File: config.mk
export PLATFORM = ihp-sg13g2
export DESIGN_NAME = fetch_stage_flat
export DESIGN_NICKNAME = d
export VERILOG_FILES = /design/src/rtl/fetch_stage_if.sv /design/src/rtl/fetch_stage.sv /design/src/flat_wrapper.sv
export SDC_FILE = /design/constraint.sdc
export NUM_CORES = 1
export LEC_CHECK = 0
export BUFFER_PORTS_ARGS = -buffer_cell sg13g2_buf_2
export CORE_MARGIN = 25
export CORE_UTILIZATION = 40
export CTS_CLUSTER_DIAMETER = 30
export DETAILED_ROUTE_END_ITERATION = 12
export HOLD_SLACK_MARGIN = 0.08
export MAX_ROUTING_LAYER = Metal4
export PLACE_DENSITY = 0.66
export RECOVER_POWER = 25
export SYNTH_ARGS = -nofsm -noshare
export SYNTH_HDL_FRONTEND = slang
export SYNTH_SLANG_ARGS = --single-unit
File: constraint.sdc
create_clock -name clk -period 1.6 [get_ports clk]
set_clock_uncertainty 0.1 [all_clocks]
set_input_delay 0.4 -clock clk [delete_from_list [all_inputs] [get_ports clk]]
set_output_delay 0.4 -clock clk [all_outputs]
set_load 0.1 [all_outputs]
File: src/rtl/fetch_stage_if.sv
// Instruction-memory request/response bus between the fetch stage and the memory.
interface fetch_stage_if #(parameter int DATA_W = 32);
  logic              imem_req;
  logic [DATA_W-1:0] imem_addr;
  logic              imem_ack;
  logic [DATA_W-1:0] imem_rdata;

  modport master (output imem_req, imem_addr, input imem_ack, imem_rdata);
  modport slave  (input imem_req, imem_addr, output imem_ack, imem_rdata);
endinterface

File: src/rtl/fetch_stage.sv
// Instruction fetch stage: drives the PC register, issues one outstanding imem
// request at a time and delivers responses into the IF/ID register with a one-entry skid.
module fetch_stage #(
  parameter int DATA_W = 32
) (
  input  logic              clk,
  input  logic              reset,
  input  logic [DATA_W-1:0] pc,
  output logic [DATA_W-1:0] pc_next,
  output logic              pc_hold,
  fetch_stage_if.master     imem,
  input  logic              redirect,
  input  logic [DATA_W-1:0] redirect_target,
  input  logic              halt,
  input  logic              stall,
  output logic              if_valid,
  output logic [DATA_W-1:0] if_instr,
  output logic [DATA_W-1:0] if_pc
);

  typedef enum logic [1:0] {IDLE, WAIT, DROP, SKID} state_t;

  state_t            state;
  logic [DATA_W-1:0] skid_instr;
  logic [DATA_W-1:0] skid_pc;
  logic              slot_free;
  logic              acked;
  logic              issue;

  always_comb begin
    slot_free = !if_valid || !stall;
    acked     = (state == WAIT) && imem.imem_ack;
    issue     = ((state == IDLE) || acked) && !halt && !redirect && slot_free;
    pc_hold   = 1'b1;
    pc_next   = pc;
    if (!reset) begin
      pc_next = '0;
    end else if (redirect) begin
      pc_hold = 1'b0;
      pc_next = redirect_target;
    end else if (issue) begin
      pc_hold = 1'b0;
      pc_next = pc + DATA_W'(1);
    end
  end

  always_ff @(posedge clk or negedge reset) begin
    if (!reset) begin
      state          <= IDLE;
      imem.imem_req  <= 1'b0;
      imem.imem_addr <= '0;
      if_valid       <= 1'b0;
      if_instr       <= '0;
      if_pc          <= '0;
      skid_instr     <= '0;
      skid_pc        <= '0;
    end else begin
      // Decode consumes the IF/ID entry; a new response below may refill it.
      if (if_valid && !stall) if_valid <= 1'b0;

      case (state)
        IDLE: begin
          if (issue) begin
            imem.imem_req  <= 1'b1;
            imem.imem_addr <= pc;
            state          <= WAIT;
          end
        end
        WAIT: begin
          if (imem.imem_ack) begin
            if (redirect) begin
              imem.imem_req <= 1'b0;
              state         <= IDLE;
            end else if (slot_free) begin
              if_valid <= 1'b1;
              if_instr <= imem.imem_rdata;
              if_pc    <= imem.imem_addr;
              if (issue) begin
                imem.imem_addr <= pc;
              end else begin
                imem.imem_req <= 1'b0;
                state         <= IDLE;
              end
            end else begin
              skid_instr    <= imem.imem_rdata;
              skid_pc       <= imem.imem_addr;
              imem.imem_req <= 1'b0;
              state         <= SKID;
            end
          end else if (redirect) begin
            state <= DROP;
          end
        end
        DROP: begin
          // Request stays up until the stale response arrives, then it is thrown away.
          if (imem.imem_ack) begin
            imem.imem_req <= 1'b0;
            state         <= IDLE;
          end
        end
        SKID: begin
          if (redirect) begin
            state <= IDLE;
          end else if (!stall) begin
            if_valid <= 1'b1;
            if_instr <= skid_instr;
            if_pc    <= skid_pc;
            state    <= IDLE;
          end
        end
        default: state <= IDLE;
      endcase

      if (redirect) if_valid <= 1'b0;
    end
  end

endmodule

File: src/flat_wrapper.sv
// flat-port wrapper written by rule: the top's interface ports become plain ports
module fetch_stage_flat 
#(
  parameter int DATA_W = 32
)
  (clk, reset, pc, pc_next, pc_hold, redirect, redirect_target, halt, stall, if_valid, if_instr, if_pc, imem_imem_req, imem_imem_addr, imem_imem_ack, imem_imem_rdata);
  fetch_stage_if #(.DATA_W(DATA_W)) imem_i ();
  input  logic clk;
  input  logic reset;
  input  logic [DATA_W-1:0] pc;
  output logic [DATA_W-1:0] pc_next;
  output logic pc_hold;
  input  logic redirect;
  input  logic [DATA_W-1:0] redirect_target;
  input  logic halt;
  input  logic stall;
  output logic if_valid;
  output logic [DATA_W-1:0] if_instr;
  output logic [DATA_W-1:0] if_pc;
  output wire logic [$bits(imem_i.imem_req)-1:0] imem_imem_req;
  output wire logic [$bits(imem_i.imem_addr)-1:0] imem_imem_addr;
  input wire logic [$bits(imem_i.imem_ack)-1:0] imem_imem_ack;
  input wire logic [$bits(imem_i.imem_rdata)-1:0] imem_imem_rdata;
  assign imem_imem_req = imem_i.imem_req;
  assign imem_imem_addr = imem_i.imem_addr;
  assign imem_i.imem_ack = imem_imem_ack;
  assign imem_i.imem_rdata = imem_imem_rdata;
  fetch_stage #(.DATA_W(DATA_W)) u_core (.clk(clk), .reset(reset), .pc(pc), .pc_next(pc_next), .pc_hold(pc_hold), .imem(imem_i), .redirect(redirect), .redirect_target(redirect_target), .halt(halt), .stall(stall), .if_valid(if_valid), .if_instr(if_instr), .if_pc(if_pc));
endmodule
* Yosys cells after proc, flatten, opt, wreduce, memory -nomap -nowiden
Index checks and enable logic that the tools add are counted.
** Storage, ports and cells
- Bits in registers :: 164
- Input port bits :: 102
- Output and inout bits :: 131
- Logic and storage cells :: 90
** Cells by class
- Add/sub/neg operators :: 1
- Eq/ne operators :: 13
- Mux-type cells :: 46
- Bitwise logic cells :: 2
- Reduce and logical (&&, ||, !) cells :: 20
** Operators by type and width (number)
- 2-to-1 mux 32 bit :: 17
- case mux 32 bit (2 select lines) :: 3
- adder 32 x 1 -> 32 bit (second input constant) :: 1
- 2-to-1 mux 2 bit :: 9
- 2-to-1 mux 1 bit :: 14
- != test 2 bit (second input constant) :: 5
- AND reduction 5 bit :: 2
- case mux 2 bit (4 select lines) :: 1
- AND reduction 4 bit :: 2
- != test 3 bit (second input constant) :: 2
- AND reduction 6 bit :: 1
- logical AND 1 bit :: 5
- equality test 2 bit (second input constant) :: 2
- zero test 1 bit :: 4
- != test 2 x 1 -> 1 bit (second input constant) :: 2
- != test 4 bit (second input constant) :: 1
- nonzero test 2 bit :: 2
- case mux 1 bit (3 select lines) :: 1
- nonzero test 3 bit :: 1
- equality test 2 x 1 -> 1 bit (second input constant) :: 1
- zero test 2 bit :: 1
- logical OR 1 bit :: 2
- inverter 1 bit :: 2
- case mux 1 bit (2 select lines) :: 1

* Depth between registers and ports, before layout
Gate-level depths: netlist of run 1.
- Depth in word-level cells :: 11
- Depth in mapped cells :: 9
- Gate-level depth less buffers :: 5

* Worst setup path before layout of run 1
No wires, ideal clock.
- Path kind :: flip-flop to output port
- From :: register u_core.if_valid
- To :: output pc_next[29]
- Arrival time :: 2.316 ns
- Data required time :: 1.100 ns
- Path slack :: -1.216 ns
- Stages on the path, launching flop included :: 8
- Path buffers :: 2
- Cells stage by stage :: dfrbpq_1 nand2_1 nand4_1 buf_2 nor3_1 buf_2 a21oi_1 nor4_1
** Between the ends
- Cells in the longest elaborated chain, start to end :: 6
** Ends and longest elaborated chain
- start: declaration :: line fetch_stage.sv:16 : output logic if_valid,
- start signal: assignment :: line fetch_stage.sv:52 : if_valid <= 1'b0;
- start signal: assignment :: line fetch_stage.sv:59 : if (if_valid && !stall) if_valid <= 1'b0;
- start signal: assignment :: line fetch_stage.sv:75 : if_valid <= 1'b1;
- zero test 1 bit :: line fetch_stage.sv:31 : slot_free = !if_valid || !stall;
- logical OR 1 bit :: line fetch_stage.sv:31
- logical AND 1 bit :: line fetch_stage.sv:33 : issue = ((state == IDLE) || acked) && !halt && !redirect && slot_free;
- 2-to-1 mux 32 bit :: line fetch_stage.sv:41 : end else if (issue) begin
- 2-to-1 mux 32 bit :: line fetch_stage.sv:38 : end else if (redirect) begin
- 2-to-1 mux 32 bit :: line fetch_stage.sv:36 : if (!reset) begin
- end: declaration :: line flat_wrapper.sv:11 : output logic [DATA_W-1:0] pc_next;
Every way passes these cells.

* Final worst setup path of run 1
- From :: register u_core.if_valid
- To :: output pc_next[30]
Same word-level chain as after synthesis.

==> results of run 1 <==
## cell type report
cell class,instances,area [um^2],share of cell area [%]
repair buffers,458,5540,25.6
inverters,12,67.1,0.310
flip-flops and latches,164,8040,37.1
multi-input cells,569,6490,30.0
clock inverters,4,21.8,0.101
clock buffers,49,1500,6.94
## state kept, by name, indices dropped and copies added (netlist names)
register               flops
u_core.if_instr           32
u_core.skid_pc            32
u_core.skid_instr         32
u_core.imem.imem_addr     32
u_core.state               2
u_core.if_pc              32
u_core.imem.imem_req       1
u_core.if_valid            1
## worst register-to-register path: cells and delay by family (launching register included)
kind,cells,stage delay [ps]
buffers and inverters,5,550
flip-flops,1,180
multiplexers,1,200
AND/OR/NAND/NOR,2,300
## where the power goes
group	switching [mW]	total [mW]	internal, mW
registers	0.721	8.65	7.93
clock network	1.37	4.35	2.97
logic	5.58	7.62	2.03
## metal layers
metal | part of all wire, % | track usage, %
Metal2 | 52 | 20.8
Metal3 | 47 | 14.7
Metal4 | 1.8 | 0.112
Metal5 | 0 | -
## placed cells by master (no fill, tap or decap), drive strengths merged
cell	n
nor3	19
nor4	15
or2	9
nand2	90
a21oi	98
a21o	1
inv	16
and2	71
xor2	4
a221oi	2
or4	1
and3	2
and4	9
o21ai	108
nor2b	3
or3	1
nor2	10
nand2b	1
mux2	93
nand3b	1
nand3	8
buf	507
xnor2	16
nand4	7
dfrbpq	164
## cell families after synthesis
kind of cell / Yosys count
flip-flops: 164
multiplexers: 93
AO/OA/AOI/OAI: 209
buffers and inverters: 74
AND/OR/NAND/NOR: 247
XOR/XNOR: 20
## metrics by stage
step                area (um^2)  instances  TNS (ps)
finish                    21700       1256    -12440
global route              21700       1256    -16430
CTS                       21700       1257    -13130
detailed placement        19800       1188    -27470
global placement          19700       1187    -22340
floorplan                 15000        807    -11270
## path summary, 6_finish.rpt
check	start	to	slack [ps]	depth (start not counted)
hold / removal	imem_imem_rdata[0]	u_core.skid_instr[0]$_DFFE_PN0P_	130	2
setup / recovery	u_core.if_valid$_DFF_PN0_	pc_next[30]	-430	8
min in group asynchronous	reset	u_core.if_valid$_DFF_PN0_	490	2
max in group asynchronous	reset	u_core.if_instr[6]$_DFFE_PN0P_	60	6
hold reg to reg	u_core.if_instr[6]$_DFFE_PN0P_	u_core.if_instr[6]$_DFFE_PN0P_	180	2
setup reg to reg	u_core.state[1]$_DFFE_PN0P_	u_core.skid_instr[5]$_DFFE_PN0P_	150	8
## what timing repair did
| action | in CTS | in global routing |
|---|---|---|
| pin swaps | 47 | 37 |
| resized for setup | 36 | 14 |
| setup buffers | 17 | 3 |
| endpoints found under the hold margin | 0 | 0 |
| setup endpoints to repair | 33 | 41 |
| gates cloned | 0 | 0 |
==> flow_summary.json, run 1 <==
{
  "cp_max_fo": 7,
  "setup_slack_ps": -434,
  "cts-root-buf": "buf_8",
  "netlist_area_mm2": 0.0147,
  "grt_max_degree": 17,
  "power.density_mw_per_mm2": 952,
  "grt_pass1_wl_um": 58000,
  "violations": "fanout limit, setup timing",
  "synth-simple-area-share_pct": 14.9,
  "wl_metal4_um": 691,
  "synth_compound_area_share_pct": 13.0,
  "clk_latency_ps": 380,
  "cts_sinks": 164,
  "port_buffers": 232,
  "synth_top_area_cell": "dfrbpq_1",
  "ys.flop_type": "dfrbpq_1",
  "die_x_um": 242,
  "drive_gt1_share_pct": 32.4,
  "start_kind": "flip-flop",
  "syn2layout_area_growth_pct": 47.1,
  "antenna_found_initial": 0,
  "clk_pin_slew_ps": 30,
  "critical-path-top-delay-family": "simple AND/OR/NAND/NOR gates",
  "yosysSeqAreaShare_pct": 54.6,
  "design.die.area_mm2": 0.0585,
  "slowest_stage": "nor4_2",
  "synth_warnings": 1,
  "synth_comb_area_leader": "simple AND/OR/NAND/NOR gates",
  "fp.dieH_um": 242,
  "cp_data_required_time_ps": 1100,
  "path_buf_inv": 3,
  "synth_xor_area_share_pct": 1.97,
  "holdCritPathClass": "in -> reg",
  "firstDrtPassIters": 5,
  "track_usage_pct": 12.1,
  "period_share_pct": 127,
  "drtAntennaViolNets": 0,
  "synthMuxAreaShare_pct": 11.5,
  "htree_levels": 5,
  "leakage_nw": 1110,
  "num_rows": 50,
  "coreArea_mm2": 0.0361,
  "worst-setup-path-type": "reg -> out",
  "path_cells": "nand2_2 > nand4_1 > buf_4 > nor3_2 > buf_2 > a21oi_2 > nor4_2 > buf_16",
  "grt_setup_unrepaired": "yes",
  "finalPower_mw": 20.6,
  "drc": 0,
  "layout.nets": 1356,
  "netlist_top_cells_area": "dfrbpq_1 55%, mux2_1 11%, o21ai_1 6.7%",
  "cts_tree": "done",
  "crit_arrival_ps": 1530,
  "gp_congestion": 0.727,
  "slew_viol_final": 0,
  "finalCriticalPeriod_ps": 2030,
  "clock.fmax_ghz": 0.492,
  "io-pin-count": 233,
  "tap_cells": 0,
  "post-route-util_pct": 60.0,
  "cts_hold_buf": 0,
  "wl_um": 39000,
  "synth.most_common_cell": "dfrbpq_1",
  "synth-seq-cells": 164,
  "endpoint_kind": "output port",
  "vias": 7328,
  "relSlewSlack_pct": 90.0,
  "diodes": 0,
  "synth_top_area_share_pct": 54.6,
  "hold_viol_final": 0,
  "drv_fanout": 1,
  "ys_types": 31,
  "avgRoutedWirePerCell_um": 31.1,
  "metal3_length_um": 18200,
  "peakVddDrop_mv": 28.2,
  "timing.hold.ws_ps": 127,
  "drt_iter0_drc": 431,
  "drv_cap": 0,
  "cts_buffers": 49,
  "synth_cells": 807,
  "first_global_vias": 7795,
  "overflow": 0,
  "nFillCells": 1805,
  "start_util_pct": 40.8,
  "drt-metal2-wl_um": 20200,
  "post-place-ws_ps": -453,
  "synth_top_cells_by_count": "164 x dfrbpq_1, 108 x o21ai_1, 98 x a21oi_1",
  "hpwl_um": 31600,
  "syn_area_per_cell_um2": 18.2,
  "final-setup-viol-count": 33,
  "max_stage_delay_ps": 240,
  "tightest_slew_ps": 250,
  "synthesis.nets": 909,
  "clockBufferDepth": 3,
  "status": "finished with violations",
  "viasPerCell": 5.83
}
No activity file was read; power rests on OpenSTA's default activity.
==> run 2: changes to the inputs <==
--- a/config.mk
+++ b/config.mk
@@ -5,14 +5,14 @@
 export SDC_FILE = /design/constraint.sdc
 export NUM_CORES = 1
 export LEC_CHECK = 0
+export ABC_AREA = 1
 export BUFFER_PORTS_ARGS = -buffer_cell sg13g2_buf_2
 export CORE_MARGIN = 25
-export CORE_UTILIZATION = 40
+export CORE_UTILIZATION = 30
 export CTS_CLUSTER_DIAMETER = 30
 export DETAILED_ROUTE_END_ITERATION = 12
 export HOLD_SLACK_MARGIN = 0.08
 export MAX_ROUTING_LAYER = Metal4
-export PLACE_DENSITY = 0.66
 export RECOVER_POWER = 25
 export SYNTH_ARGS = -nofsm -noshare
 export SYNTH_HDL_FRONTEND = slang
==> run 2 against run 1 <==
Effect of this change: synthesized cell count grew 19%; critical path depth up 13; highest routed layer unchanged; largest cell class unchanged; the flow still finishes with violations (fanout limit, setup timing); power is 3.1% higher.
==> flow_summary.json, run 2 <==
{
  "status": "finished with violations",
  "violations": "fanout limit, setup timing",
  "coreArea_mm2": 0.0473,
  "netlist_area_mm2": 0.0145,
  "switching_share_pct": 39.3,
  "peakVddDrop_mv": 12.1,
  "p_switching_mw": 8.36,
  "synth_cells": 962,
  "slew_viol_final": 0,
  "gp_congestion": 0.710,
  "synth.most_common_cell": "a21oi_1",
  "combPwrFrac_pct": 39.2,
  "period_share_pct": 196,
  "overflow": 0,
  "metal3_length_um": 17500,
  "leakage_nw": 1790,
  "antenna_found_initial": 0,
  "avgRoutedWirePerCell_um": 26.5,
  "clock_power_share_pct": 20.4,
  "track_usage_pct": 9.40,
  "tns_ps": -32660,
  "netlist_top_cells_area": "dfrbpq_1 55%, a21oi_1 13%, nor2_1 9.4%",
  "syn2layout_area_growth_pct": 49.3,
  "relSlewSlack_pct": 89.9,
  "clockBufferDepth": 3,
  "io-pin-count": 233,
  "hold_viol_final": 0,
  "fp.dieH_um": 270,
  "start_util_pct": 30.7,
  "p_seq_share_pct": 40.4,
  "cp_data_required_time_ps": 1100,
  "p_int_mw": 12.9,
  "cts_tree": "done",
  "dp_cells": 1354,
  "htree_levels": 5,
  "num_rows": 57,
  "cts_sinks": 164,
  "final-setup-viol-count": 33,
  "drtAntennaViolNets": 0,
  "finalCriticalPeriod_ps": 3130,
  "cts-root-buf": "buf_8",
  "synth-seq-cells": 164,
  "synth_top_cells_by_count": "210 x a21oi_1, 189 x nor2_1, 164 x dfrbpq_1",
  "hpwl_um": 30700,
  "cts_buffers": 49,
  "clk_pin_slew_ps": 30,
  "ys_types": 26,
  "die_x_um": 270,
  "cp_max_fo": 8,
  "diodes": 0,
  "crit_arrival_ps": 2630,
  "tightest_slew_ps": 253,
  "holdCritPathClass": "in -> reg",
  "layout.cells.non_filler": 1428,
  "synth_warnings": 1,
  "layout_common_cells": "223 x buf_2, 184 x nor2_1, 180 x a21oi_1",
  "vias": 7718,
  "firstDrtPassIters": 4,
  "endpoint_kind": "output port",
  "drv_fanout": 1,
  "tap_cells": 0,
  "drt_iter0_drc": 354,
  "start_kind": "flip-flop",
  "worst-setup-path-type": "reg -> out",
  "port_buffers": 232,
  "layout_commonest_cell": "buf_2",
  "grt_setup_unrepaired": "yes",
  "drc": 0,
  "viasPerCell": 5.40,
  "grt_pass1_wl_um": 57000,
  "clock.fmax_ghz": 0.319,
  "yosysSeqAreaShare_pct": 55.3,
  "finalPower_mw": 21.3,
  "ys.flop_type": "dfrbpq_1",
  "power.density_mw_per_mm2": 981,
  "first_global_vias": 8091,
  "drt-metal2-wl_um": 19800,
  "grt_max_degree": 17,
  "clk_latency_ps": 370,
  "synthesis.nets": 1064,
  "design.die.area_mm2": 0.0729,
  "nFillCells": 2800,
  "synth_top_area_share_pct": 55.3,
  "drv_cap": 0,
  "syn_area_per_cell_um2": 15.1,
  "layout.nets": 1528,
  "setup_slack_ps": -1530,
  "wl_um": 37800,
  "drive_gt1_share_pct": 29.6,
  "synth_top_area_cell": "dfrbpq_1",
  "wl_metal4_um": 468,
  "timing.hold.ws_ps": 119
}
## run 2: worst paths after layout
kind | slack, ps | from | to | cells after the start
worst max-delay path | -1530 | u_core.if_valid$_DFF_PN0_ | pc_next[26] | 21
worst min-delay path | 120 | imem_imem_rdata[21] | u_core.skid_instr[21]$_DFFE_PN0P_ | 3
worst max register to register | 180 | u_core.state[0]$_DFFE_PN0P_ | u_core.if_instr[9]$_DFFE_PN0P_ | 11
worst min register to register | 190 | u_core.skid_instr[12]$_DFFE_PN0P_ | u_core.skid_instr[12]$_DFFE_PN0P_ | 2
max in group asynchronous | 140 | reset | u_core.if_instr[7]$_DFFE_PN0P_ | 6
min in group asynchronous | 380 | reset | u_core.if_pc[15]$_DFFE_PN0P_ | 2
## run 2: timing repair
| item | CTS | global route |
|---|---|---|
| resized for setup | 21 | 14 |
| setup endpoints to repair | 33 | 37 |
| pin swaps | 23 | 22 |
| setup buffers | 49 | 11 |
| endpoints found under the hold margin | 4 | 0 |
| hold buffers | 4 | 0 |
## run 2: layout make-up
type / instances / area (um^2) / area share, %
Inverter: 112 / 619 / 2.86
Clock buffer: 49 / 1500 / 6.94
Timing Repair Buffer: 477 / 5880 / 27.1
Sequential cell: 164 / 8040 / 37.1
Multi-Input combinational cell: 622 / 5610 / 25.9
Clock inverter: 4 / 21.8 / 0.100
## run 2: metal layers
metal,GRT usage [%],share of wire [%]
Metal2,16.3,52
Metal3,11.3,46
Metal4,0.0826,1.2
Metal5,-,0
## run 2: stage by stage
stage | setup WS (ps) | utilization, % | instance area, um^2
floorplan | -1800 | - | 14700
global placement | -1420 | 42.0 | 19900
detailed placement | -1500 | 42.0 | 19900
CTS | -1530 | 46.0 | 21700
global route | -1800 | 45.8 | 21700
finish | -1530 | 45.8 | 21700
## run 2: kinds of logic after synthesis
family          Yosys count  synth area share [%]
simple gates            302                  16.0
compound gates          300                  18.8
buf+inv                 176                  7.80
flops                   164                  55.3
xor+xnor                 16                  1.60
mux                       4                 0.500
## run 2: worst max-delay path: stages (launching register included)
cell      delay [ps]
dfrbpq_2         180
nand2_2           40
nand2_2           70
inv_2             40
nand3_1           70
buf_4            100
nor3_2            80
nand4_1          140
nor3_2           120
nand4_1          120
buf_2            110
nor3_2            90
nand3_1          140
nor3_2           130
nand3_1          130
nor3_2           160
buf_8            130
inv_2             30
o21ai_1           80
nand2_1           80
a21oi_2          120
buf_16           120
## run 2: power groups by stage
stage	sequential [mW]	combinational (mW)	clock [mW]
after floorplan	12.5	1.91	0
after global placement	8.62	8.31	0
after detailed placement	8.66	8.38	0
after CTS	8.63	8.42	4.40
after global routing	8.77	8.85	4.60
final	8.60	8.32	4.34
